<file path="src/rtl/edge_pkg.sv">
// Shared parameters, state encoding and image layout
// for the edge-detector memory arbiter.
package edge_pkg;

  localparam int ADDR_W    = 16;
  localparam int DATA_W    = 32;
  localparam int MAX_BURST = 16;

  localparam int IMG_W        = 352;
  localparam int IMG_H        = 288;
  localparam int PIX_PER_WORD = 4;
  localparam int IMG_WORDS    = IMG_W * IMG_H / PIX_PER_WORD;
  localparam int RES_BASE     = IMG_WORDS;

  typedef enum logic [1:0] {
    IDLE,
    OWN0,
    OWN1
  } arb_state_t;

endpackage

</file>
<file path="src/rtl/arb_rr2.sv">
// Two-way round-robin picker: rr names the requester
// that wins when both ask in the same cycle.
module arb_rr2 (
  input  logic [1:0] req,
  input  logic       rr,
  output logic [1:0] gnt
);

  always_comb begin
    gnt    = '0;
    gnt[0] = req[0] & (~rr | ~req[1]);
    gnt[1] = req[1] & (rr | ~req[0]);
  end

endmodule

</file>
<file path="src/rtl/mem_arbiter.sv">
// Two-requester single-port memory arbiter with burst
// ownership, round-robin fallback and read-return routing.
module mem_arbiter #(
  parameter int ADDR_W    = edge_pkg::ADDR_W,
  parameter int DATA_W    = edge_pkg::DATA_W,
  parameter int MAX_BURST = edge_pkg::MAX_BURST
) (
  input  logic              clk,
  input  logic              reset,
  input  logic              req0,
  input  logic              req1,
  input  logic              hold0,
  input  logic              hold1,
  input  logic              we0,
  input  logic              we1,
  input  logic [ADDR_W-1:0] addr0,
  input  logic [ADDR_W-1:0] addr1,
  input  logic [DATA_W-1:0] dataW0,
  input  logic [DATA_W-1:0] dataW1,
  output logic              gnt0,
  output logic              gnt1,
  output logic              rvalid0,
  output logic              rvalid1,
  output logic [DATA_W-1:0] dataR0,
  output logic [DATA_W-1:0] dataR1,
  output logic              en,
  output logic              we,
  output logic [ADDR_W-1:0] addr,
  output logic [DATA_W-1:0] dataW,
  input  logic [DATA_W-1:0] dataR
);

  import edge_pkg::*;

  localparam int CW = $clog2(MAX_BURST + 1);

  arb_state_t        state_q, state_d;
  logic              rr_q, rr_d;
  logic [CW-1:0]     cnt_q, cnt_d;
  logic [CW-1:0]     cnt_inc;
  logic              pend_v_q, pend_v_d;
  logic              pend_idx_q, pend_idx_d;
  logic [ADDR_W-1:0] addr_q;
  logic [DATA_W-1:0] dw_q;
  logic [1:0]        rr_gnt;
  logic [1:0]        gnt;
  logic              burst_ok;
  logic              keep0, keep1;

  arb_rr2 u_rr (
    .req ({req1, req0}),
    .rr  (rr_q),
    .gnt (rr_gnt)
  );

  assign burst_ok = cnt_q < CW'(MAX_BURST);
  assign cnt_inc  = burst_ok ? cnt_q + CW'(1) : cnt_q;

  // The owner only yields once its burst is spent
  // and the other side is actually waiting.
  assign keep0 = (state_q == OWN0) & req0
               & (burst_ok | ~req1);
  assign keep1 = (state_q == OWN1) & req1
               & (burst_ok | ~req0);

  always_comb begin
    gnt = '0;
    unique case (1'b1)
      reset:           gnt = 2'b00;
      !reset && keep0: gnt = 2'b01;
      !reset && keep1: gnt = 2'b10;
      default:         gnt = rr_gnt;
    endcase
  end

  always_comb begin
    gnt0  = gnt[0];
    gnt1  = gnt[1];
    en    = |gnt;
    we    = (gnt[0] & we0) | (gnt[1] & we1);
    addr  = addr_q;
    dataW = dw_q;
    if (gnt[0]) begin
      addr  = addr0;
      dataW = dataW0;
    end else if (gnt[1]) begin
      addr  = addr1;
      dataW = dataW1;
    end
  end

  always_comb begin
    state_d    = IDLE;
    cnt_d      = '0;
    rr_d       = rr_q;
    pend_v_d   = en & ~we;
    pend_idx_d = gnt[1];
    if (gnt[0]) begin
      rr_d = 1'b1;
      if (hold0) begin
        state_d = OWN0;
        cnt_d   = (state_q == OWN0) ? cnt_inc : CW'(1);
      end
    end else if (gnt[1]) begin
      rr_d = 1'b0;
      if (hold1) begin
        state_d = OWN1;
        cnt_d   = (state_q == OWN1) ? cnt_inc : CW'(1);
      end
    end
  end

  always_ff @(posedge clk or posedge reset) begin
    if (reset) begin
      state_q    <= IDLE;
      rr_q       <= 1'b0;
      cnt_q      <= '0;
      pend_v_q   <= 1'b0;
      pend_idx_q <= 1'b0;
      addr_q     <= '0;
      dw_q       <= '0;
    end else begin
      state_q    <= state_d;
      rr_q       <= rr_d;
      cnt_q      <= cnt_d;
      pend_v_q   <= pend_v_d;
      pend_idx_q <= pend_idx_d;
      addr_q     <= addr;
      dw_q       <= dataW;
    end
  end

  assign rvalid0 = pend_v_q & ~pend_idx_q;
  assign rvalid1 = pend_v_q & pend_idx_q;
  assign dataR0  = dataR;
  assign dataR1  = dataR;

endmodule

</file>
<file path="config.mk">
export PLATFORM = ihp-sg13g2
export DESIGN_NAME = mem_arbiter
export DESIGN_NICKNAME = d
export VERILOG_FILES = /design/src/rtl/edge_pkg.sv /design/src/rtl/arb_rr2.sv /design/src/rtl/mem_arbiter.sv
export SDC_FILE = /design/constraint.sdc
export NUM_CORES = 1
export LEC_CHECK = 0
export ABC_AREA = 1
export BUFFER_PORTS_ARGS = -buffer_cell sg13g2_buf_2
export CORE_UTILIZATION = 45
export CTS_CLUSTER_SIZE = 6
export DETAILED_ROUTE_END_ITERATION = 6
export GPL_TIMING_DRIVEN = 0
export PLACE_DENSITY = 0.83
export SYNTH_ARGS = -nofsm -noshare
export SYNTH_HDL_FRONTEND = slang
export SYNTH_SLANG_ARGS = --single-unit
</file>
<file path="constraint.sdc">
create_clock -name clk -period 1.6 [get_ports clk]
set_clock_uncertainty 0.2 [all_clocks]
set_input_delay 0.08 -clock clk [delete_from_list [all_inputs] [get_ports clk]]
set_output_delay 0.08 -clock clk [all_outputs]
set_load 0.01 [all_outputs]
</file>
* Yosys cells after proc, flatten, opt, wreduce, memory -nomap -nowiden
Cells that the tools add are included.
** Storage, ports and cells
- Register bits :: 58
- Input bits :: 136
- Output and inout bits :: 118
- Word-level logic and storage cells :: 55
** Operators by class
- Add/subtract/negate cells :: 1
- $lt $le $gt $ge :: 1
- Equality and inequality tests :: 2
- Muxes and demuxes :: 18
- Bitwise logic cells :: 21
- Reduce and logical (&&, ||, !) cells :: 5
** Operators by type and width (count)
- two-way mux 32 bit :: 2
- two-way mux 5 bit :: 7
- two-way mux 16 bit :: 2
- bitwise AND 1 bit :: 11
- two-way mux 2 bit :: 3
- one-hot mux 2 bit (3 select lines) :: 1
- adder 5 x 1 -> 5 bit (second input constant) :: 1
- less-than comparator 5 bit (second input constant) :: 1
- NOT 1 bit :: 5
- bitwise OR 1 bit :: 5
- two-way mux 1 bit :: 3
- == test 2 x 1 -> 1 bit (second input constant) :: 1
- == test 2 bit (second input constant) :: 1
- logical AND 1 bit :: 2
- nonzero test 2 bit :: 1
- OR reduction 2 bit :: 1
- logical NOT 1 bit :: 1

* Depth between registers and ports, before layout
Gate-level depths: netlist of the first run.
- Depth after elaboration :: 9
- Gate-level depth with buffers :: 12
- Mapped depth without buffers :: 10

* By module
From an unflattened synthesis of the first run, not the netlist that was laid out.
** Unflattened totals
- Cells, all modules :: 395
- Area, all modules :: 5885.9 um^2
** By module, submodules not included
- mem_arbiter :: instances 1, cells each 390, area an instance 5831.5 um^2, sequential area each 2841.4 um^2
- arb_rr2 :: instances 1, cells each 5, area an instance 54.4 um^2, sequential area each 0.0 um^2

* Worst setup path after synthesis of the first run
Ideal clock, no wire load.
- Kind :: flip-flop to flip-flop
- Start point :: register state_q[1]
- End point :: register addr_q[0]
- Library setup time :: 139 ps
- Arrival time :: 890 ps
- Required time :: 1261 ps
- Path slack :: 371 ps
- Cell stages (with the launch flop) :: 11
- Path buffers :: 3
- Period minus slack after synthesis :: 1229 ps
- Path through :: dfrbpq_1 -> inv_1 -> nor2_2 -> nand3_1 -> buf_2 -> nand2_1 -> nand2_1 -> buf_4 -> buf_1 -> nand2_1 -> nand2_1
** Between the ends
- Cells in the longest elaborated chain, start to end :: 7
- Elaborated cells on any way between the ends :: 11
- Those cells by class :: 2 x eq/ne; 3 x mux; 4 x bitwise; 2 x reduce/logical
** Ends and longest elaborated chain
- from (decl) :: line mem_arbiter.sv:37 : arb_state_t state_q, state_d;
- from (signal assigned) :: line mem_arbiter.sv:123 : state_q <= state_d;
- == test 2 bit / == test 2 x 1 -> 1 bit (equally long branches) :: line mem_arbiter.sv:63, mem_arbiter.sv:61
- bitwise AND 1 bit, on equally long branches :: line mem_arbiter.sv:63, mem_arbiter.sv:61
- bitwise AND 1 bit, on equally long branches :: line mem_arbiter.sv:64, mem_arbiter.sv:62
- logical AND 1 bit, on equally long branches :: line mem_arbiter.sv:71, mem_arbiter.sv:70
- one-hot mux 2 bit (3 select lines) * :: line mem_arbiter.sv:68 : unique case (1'b1)
- two-way mux 16 bit :: line mem_arbiter.sv:86 : end else if (gnt[1]) begin
- two-way mux 16 bit * :: line mem_arbiter.sv:83 : if (gnt[0]) begin
- named net addr[0] :: line mem_arbiter.sv:28 : output logic [ADDR_W-1:0] addr,
- to (signal assigned) :: line mem_arbiter.sv:128 : addr_q <= addr;
- to (decl) :: line mem_arbiter.sv:43 : logic [ADDR_W-1:0] addr_q;
Mark *: on every way through the listed nets, which the timed path passes. The rest lies on a longest branch.
A chain may end at the register's enable or synchronous reset.

* Worst setup path in the final report of the first run
- Start point :: register state_q[1]
- End point :: register dw_q[13]
** Between the ends
- Cells in the longest elaborated chain, start to end :: 7
- Elaborated cells on any way between the ends :: 11
- Those cells by class :: 2 x eq/ne; 3 x mux; 4 x bitwise; 2 x reduce/logical
** Ends and longest elaborated chain
- == test 2 bit / == test 2 x 1 -> 1 bit (equally long branches) :: line mem_arbiter.sv:63, mem_arbiter.sv:61
- bitwise AND 1 bit, on equally long branches :: line mem_arbiter.sv:63, mem_arbiter.sv:61
- bitwise AND 1 bit, on equally long branches :: line mem_arbiter.sv:64, mem_arbiter.sv:62
- logical AND 1 bit, on equally long branches :: line mem_arbiter.sv:71, mem_arbiter.sv:70
- one-hot mux 2 bit (3 select lines) * :: line mem_arbiter.sv:68
- two-way mux 32 bit :: line mem_arbiter.sv:86
- two-way mux 32 bit * :: line mem_arbiter.sv:83
- to (signal assigned) :: line mem_arbiter.sv:129 : dw_q <= dataW;
- to (decl) :: line mem_arbiter.sv:44 : logic [DATA_W-1:0] dw_q;
Mark *: on every way between the ends. The rest lies on a longest branch, timed or not.

==> flow_summary.toml, run 1 <==
[drt]
drcViolationCount = 0
vias = 5564
average_vias_per_placed_instance = 6.13
drt_wl_total_um = 31600
drt-initial-drc-count = 695
first_pass_iters = 5
routed_wirelength_normalized_by_instance_count_um = 34.8
detail-route-antenna-nets = 0

[grt]
largest_net_degree_at_the_start_of_global_routing = 17
grt_pass1_wl_um = 41200
grt_pass1_vias = 5042
grt_antenna_before_repair = 0
overflow = 0
grt.total_usage_pct = 15.9

[floorplanning]
die_h_um = 153
floorplan.io_pins = 254
dieArea_mm2 = 0.0235
die_x_um = 153
placeableCoreArea_mm2 = 0.0133
initial_utilization_pct = 47.2
num_rows = 30
num_tap_cells = 0

[power]
p_leak_nw = 237
power-per-cell-area_mw_per_mm2 = 443
report.power.total_w = 0.00548
peakVddDrop_v = 0.00785

[synth]
syn_area_per_cell_um2 = 14.2
syn-num-nets = 580
synth_seq_area_share_pct = 45.1
synthesis_stage_register_bit_count = 58
netlist_instances = 444
synthesis.area_mm2 = 0.00630
ys.flop_type = "sg13g2_dfrbpq_1"
yosysWarnings = 1
post_synth_num_cell_types = 22

[sta]
fanout_violations = 1
hold_viol_final = 0
max_clock_freq_ghz = 0.525
finalCritPeriodShare_pct = 119
timing.max_slew.rel_slack_pct = 88.8
maxSlewViolCount = 0
report.final.setup_viol = 57
final_period_minus_worst_setup_slack_ns = 1.90
timing.final.ws_setup_ns = -0.304
worstMarginPinSlew_ns = 0.281
rsz_0062_raised_after_global_routing = "true"
fin_tns_setup_ns = -11.86

[clock_network]
clock_tree.root_cell = "sg13g2_buf_4"
cts_buffers = 17
skew_pair_late_insertion_delay_ns = 0.34
clock_path_buffers = 2
cts-htree-levels = 4
clk_pin_slew_worst_paths_ns = 0.03
clock_sinks = 58
tritoncts_clock_tree = "built"

[finish]
fillCellCount = 301
multi_input_comb_area_mm2 = 0.00272
final_util_pct = 92.9
layout_common_cells = "sg13g2_buf_2, sg13g2_buf_1, sg13g2_dlygate4sd3_1, sg13g2_nand2_1, sg13g2_buf_8"
syn2layout_area_growth_pct = 96.7
antenna-diode-count = 0
final_cells = 908
drive_above_1_share_pct = 39.0
most_common_library_cell_in_the_layout_ignoring_fill_and_taps = "sg13g2_buf_2"
finish.net_count = 1040
layout.area.seq_mm2 = 0.00285

[placement]
io_buffers = 221
dp_slack_ns = -0.188
dpl.cell_count = 700
gpl.final_weighted_congestion = 0.646
hpwlAfterDp_um = 15900

[critical_path]
worst_setup_path_end_kind = "flip-flop"
timing.setup.critical_path_class = "reg2reg"
timing.critical_path.fanout_max = 8
critical_path_arrival_ns = 1.92
crit_required_ns = 1.62
cp-start-kind = "flip-flop"

[job]
max_cap_viol_count = 0

[outcome]
outcome = "complete, but fails checks"
violated_checks = "fanout limit, setup timing"

[hold_path]
hold_class = "in2reg"
area by class of cell:
| cell class | instances | area share [%] |
|---|---|---|
| Inverter | 10 | 0.703 |
| Sequential cell | 58 | 23.0 |
| Timing Repair Buffer | 443 | 42.0 |
| Buffer | 90 | 8.96 |
| Clock inverter | 6 | 0.264 |
| Multi-Input combinational cell | 284 | 21.9 |
| Clock buffer | 17 | 3.16 |
timing repair:
item,4_1_cts,5_1_grt
pin swaps,50,53
hold buffers,80,14
setup buffers,123,27
endpoints found under the setup margin,66,71
resized for setup,111,65
cloned,0,0
endpoints found under the hold margin,46,8
power breakdown:
| part | total [W] | internal [W] | switching (W) |
|---|---|---|---|
| combinational | 0.00182 | 0.00101 | 0.000818 |
| sequential | 0.00239 | 0.00231 | 0.0000732 |
| clock | 0.00127 | 0.000764 | 0.000509 |
through the flow:
| step | instance area [um2] | hold slack [ns] |
|---|---|---|
| global placement | 8300 | 0.0584 |
| global route | 12400 | 0.0272 |
| floorplan | 6300 | -0.0204 |
| detailed placement | 8560 | 0.0606 |
| CTS | 12000 | 0.0217 |
| finish | 12400 | 0.0177 |
logic make-up after synthesis:
kind of cell              after synthesis  synth area share, %
and+or+nand+nor                       273                 39.0
buffers and inverters                 102                 13.9
DFF                                    58                 45.1
AOI/OAI and AO/OA                       7                 1.07
xor gates and xnor gates                4                0.922
critical path: stages, from the launching register on:
cell and delay, ns:
sg13g2_dfrbpq_2 0.19, sg13g2_buf_2 0.08, sg13g2_nor2_2 0.06, sg13g2_nand3_1 0.13, sg13g2_nand2_2 0.11, sg13g2_buf_1 0.15, sg13g2_buf_8 0.12, sg13g2_nand3b_1 0.14
sg13g2_nand3_1 0.10, sg13g2_nand2_1 0.10, sg13g2_buf_1 0.09, sg13g2_buf_1 0.06, sg13g2_buf_1 0.06, sg13g2_buf_1 0.06, sg13g2_buf_1 0.07, sg13g2_buf_1 0.07
metal layers:
layer / routed length, um / share of wire (%) / track usage [%]
Metal2: 16100 / 51 / 45.6
Metal3: 10600 / 34 / 18.7
Metal4: 4970 / 16 / 3.26
Metal5: 14 / 0.044 / 0
final timing paths:
kind,endpoint,cells past startpoint,slack (ns),start
min in group asynchronous,state_q[0],4,0.11,reset
setup reg to reg,dw_q[13],15,-0.30,state_q[1]
max in group asynchronous,cnt_q[0],6,0.45,reset
hold / removal,dw_q[25],7,0.02,dataW1[25]
hold reg to reg,rr_q,1,0.15,rr_q
setup / recovery,dw_q[13],15,-0.30,state_q[1]
registers in the layout (all words and copies together) (netlist names):
register / count
rr_q: 1
state_q: 2
pend_v_q: 1
cnt_q: 5
pend_idx_q: 1
dw_q: 32
addr_q: 16
synth_stat cells, types with 2 or more instances:
| cell | count | area share, % |
|---|---|---|
| sg13g2_nand2_1 | 108 | 12 |
| sg13g2_buf_1 | 69 | 8.0 |
| sg13g2_dfrbpq_1 | 58 | 45 |
| sg13g2_nand3_1 | 52 | 7.5 |
| sg13g2_nand2b_1 | 48 | 6.9 |
| sg13g2_nand3b_1 | 48 | 9.7 |
| sg13g2_buf_2 | 12 | 1.7 |
| sg13g2_inv_1 | 9 | 0.78 |
| sg13g2_buf_4 | 7 | 1.6 |
| sg13g2_a21oi_1 | 5 | 0.72 |
| sg13g2_nor2_1 | 5 | 0.58 |
| sg13g2_nor2b_1 | 5 | 0.72 |
| sg13g2_buf_8 | 4 | 1.5 |
| sg13g2_nand2_2 | 3 | 0.52 |
| sg13g2_xnor2_1 | 3 | 0.69 |
| sg13g2_nor2_2 | 2 | 0.35 |
Power figures use the tool's default switching activity.
==> run 2, diff against run 1 <==
--- a/config.mk
+++ b/config.mk
@@ -7,11 +7,11 @@
 export LEC_CHECK = 0
 export ABC_AREA = 1
 export BUFFER_PORTS_ARGS = -buffer_cell sg13g2_buf_2
-export CORE_UTILIZATION = 45
+export CORE_UTILIZATION = 48
 export CTS_CLUSTER_SIZE = 6
 export DETAILED_ROUTE_END_ITERATION = 6
 export GPL_TIMING_DRIVEN = 0
-export PLACE_DENSITY = 0.83
+export PLACE_DENSITY = 0.88
 export SYNTH_ARGS = -nofsm -noshare
 export SYNTH_HDL_FRONTEND = slang
 export SYNTH_SLANG_ARGS = --single-unit
==> constraint.sdc (replaced) <==
create_clock -name clk -period 2.2 [get_ports clk]
set_clock_uncertainty 0.2 [all_clocks]
set_input_delay 0.11 -clock clk [delete_from_list [all_inputs] [get_ports clk]]
set_output_delay 0.11 -clock clk [all_outputs]
set_load 0.01 [all_outputs]
==> run 2 against run 1 <==
Net effect: the run ends with fanout limit unresolved; critical path depth is 3 lower; final cell count decreased by 9.4%; cell area is 14% lower; global-route usage fell by 1.1 points; sequential power down 28%; count of clock-buffer cells in the layout did not move; critical path type is now reg2out; critical endpoint is now addr[9].
==> flow_summary.toml, run 2 (synthesis results as in run 1) <==
[drt]
routed_wirelength_normalized_by_instance_count_um = 30.1
average_vias_per_placed_instance = 5.73
drt_wl_total_um = 24800
detail-route-antenna-nets = 0
route.layer.metal2.wl_um = 13800
dr_wl_metal3_um = 8620
drcViolationCount = 0
vias = 4716
drt-initial-drc-count = 397
routed-wl-metal4_um = 2360
first_pass_iters = 4

[power]
netSwitchingFraction_pct = 22.8
power.sequential.fraction_pct = 45.8
peakVddDrop_v = 0.00551
p_leak_nw = 242
intPower_w = 0.00290
report.power.total_w = 0.00375
power.combinational.fraction_pct = 30.3
p_sw_w = 0.000856
power-per-cell-area_mw_per_mm2 = 353
clkPwrFrac_pct = 23.8

[finish]
drive_above_1_share_pct = 33.4
antenna-diode-count = 0
layout_common_cells = "sg13g2_buf_2, sg13g2_nand2_1, sg13g2_dlygate4sd3_1, sg13g2_buf_1, sg13g2_dfrbpq_1"
most_common_library_cell_in_the_layout_ignoring_fill_and_taps = "sg13g2_buf_2"
biggestRegsByFlops = "dw_q (32), addr_q (16), cnt_q (5)"
syn2layout_area_growth_pct = 68.8
largest_register_ff_count = 32
multi_input_comb_area_mm2 = 0.00258
largest_register = "dw_q"
layout.area.seq_mm2 = 0.00284
finish.net_count = 955
fillCellCount = 410
final_util_pct = 84.9

[critical_path]
cp-start-kind = "flip-flop"
crit_required_ns = 1.89
critical_path_arrival_ns = 1.79
critPathMostFrequentCell = "sg13g2_buf_4"
timing.critical_path.fanout_max = 8
r2r-start = "state_q[0]"
critical_path_buf_inv_count = 6
setup.worst_path.start = "state_q[0]"
timing.setup.critical_path_class = "reg2out"
critical_path.top_delay_family = "buffers and inverters"
path_depth = 12
cp_slowest_cell = "sg13g2_dfrbpq_1"
worstPathCellList = "inv_1 -> nor2_2 -> nand3_1 -> nand2_2 -> buf_4 -> buf_4 -> buf_4 -> buf_2 -> nand3b_1 -> nand3_1 -> nand2_1 -> buf_2"
reg2regPathDepth = 12
worst_setup_path_end_kind = "output port"
timing.critical_path.slowest_cell_delay_ns = 0.19

[floorplanning]
dieArea_mm2 = 0.0224
num_rows = 29
floorplan.io_pins = 254
initial_utilization_pct = 50.3
die_h_um = 150
placeableCoreArea_mm2 = 0.0125
num_tap_cells = 0
die_x_um = 150

[sta]
maxSlewViolCount = 0
fin_tns_setup_ns = 0
max_clock_freq_ghz = 0.476
fanout_violations = 1
final_period_minus_worst_setup_slack_ns = 2.10
worstMarginPinSlew_ns = 0.250
hold_viol_final = 0
timing.max_slew.rel_slack_pct = 90.0
report.final.setup_viol = 0
finalCritPeriodShare_pct = 95.5

[grt]
overflow = 0
grt-busiest-layer = "Metal2"
grt_pass1_vias = 4564
grt_antenna_before_repair = 0
largest_net_degree_at_the_start_of_global_routing = 17
grt.metal4_usage_pct = 1.91
grt_pass1_wl_um = 35900
metal2_usage_pct = 42.7
gr-usage-metal3_pct = 17.9
grt.total_usage_pct = 14.8

[placement]
io_buffers = 221
hpwlAfterDp_um = 16300
gpl.final_weighted_congestion = 0.647

[hold_path]
hold_class = "in2reg"
worst_hold_startpoint = "reset"
min_path_cells = 6

[clock_network]
clk_pin_slew_worst_paths_ns = 0.03
cts_buffers = 17
clock_sinks = 58
cts-htree-levels = 4
clock_tree.root_cell = "sg13g2_buf_4"
clock_path_buffers = 2
skew_pair_late_insertion_delay_ns = 0.33
tritoncts_clock_tree = "built"

[outcome]
outcome = "complete, but fails checks"
violated_checks = "fanout limit"

[job]
max_cap_viol_count = 0
[run 2: worst min-delay path, delay by kind of cell]
family                 cells  cell delay [ns]
AND/OR/NAND/NOR            3             0.19
buffers and inverters      3             0.26
[run 2: stage by stage]
stage	worst slack [ns]	instance area (um2)	std cells	hold slack (ns)
2_1_floorplan	0.665	6300	444	0.00961
3_3_place_gp	0.242	8300	665	0.0891
4_1_cts	0.0749	10600	822	0.0397
6_report	0.0994	10600	823	0.0641
3_5_place_dp	0.343	8550	699	0.0898
5_1_grt	-0.00779	10600	823	0.0597
[run 2: power by group through the flow]
stage	clock, W	combinational, W	sequential (W)
floorplan	0	0.000425	0.00172
global placement	0	0.000748	0.00172
detailed placement	0	0.000787	0.00173
CTS	0.000884	0.00108	0.00171
global route	0.000946	0.00121	0.00173
finish	0.000895	0.00114	0.00172
[run 2: what timing repair did]
item,4_1_cts,5_1_grt
hold buffers,100,0
resized for setup,1,7
pin swaps,0,2
gates cloned,0,0
endpoints found under the hold margin,56,0
setup buffers,0,1
setup endpoints to repair,3,32
[run 2: final cells by class]
type                       count  area share [%]
timing repair buffer         356            36.8
sequential                    58            26.7
multi-input combinational    284            24.3
buffer                        92            7.58
clock buffer                  17            3.69
inverter                      10           0.631
clock inverter                 6           0.307
[run 2: layer usage]
layer	vias up	share of wire, %
Metal2	2216	56
Metal4	4	9.5
Metal3	331	35
Metal5	-	0.077
Metal1	2165	-
[run 2: final timing paths]
| check | endpoint | slack, ns |
|---|---|---|
| max | addr[9] | 0.1 |
| min | pend_idx_q | 0.06 |
| max reg2reg | addr_q[9] | 0.13 |
| min reg2reg | rr_q | 0.12 |
| max in group asynchronous | cnt_q[2] | 1.25 |
| min in group asynchronous | dw_q[20] | 0.22 |
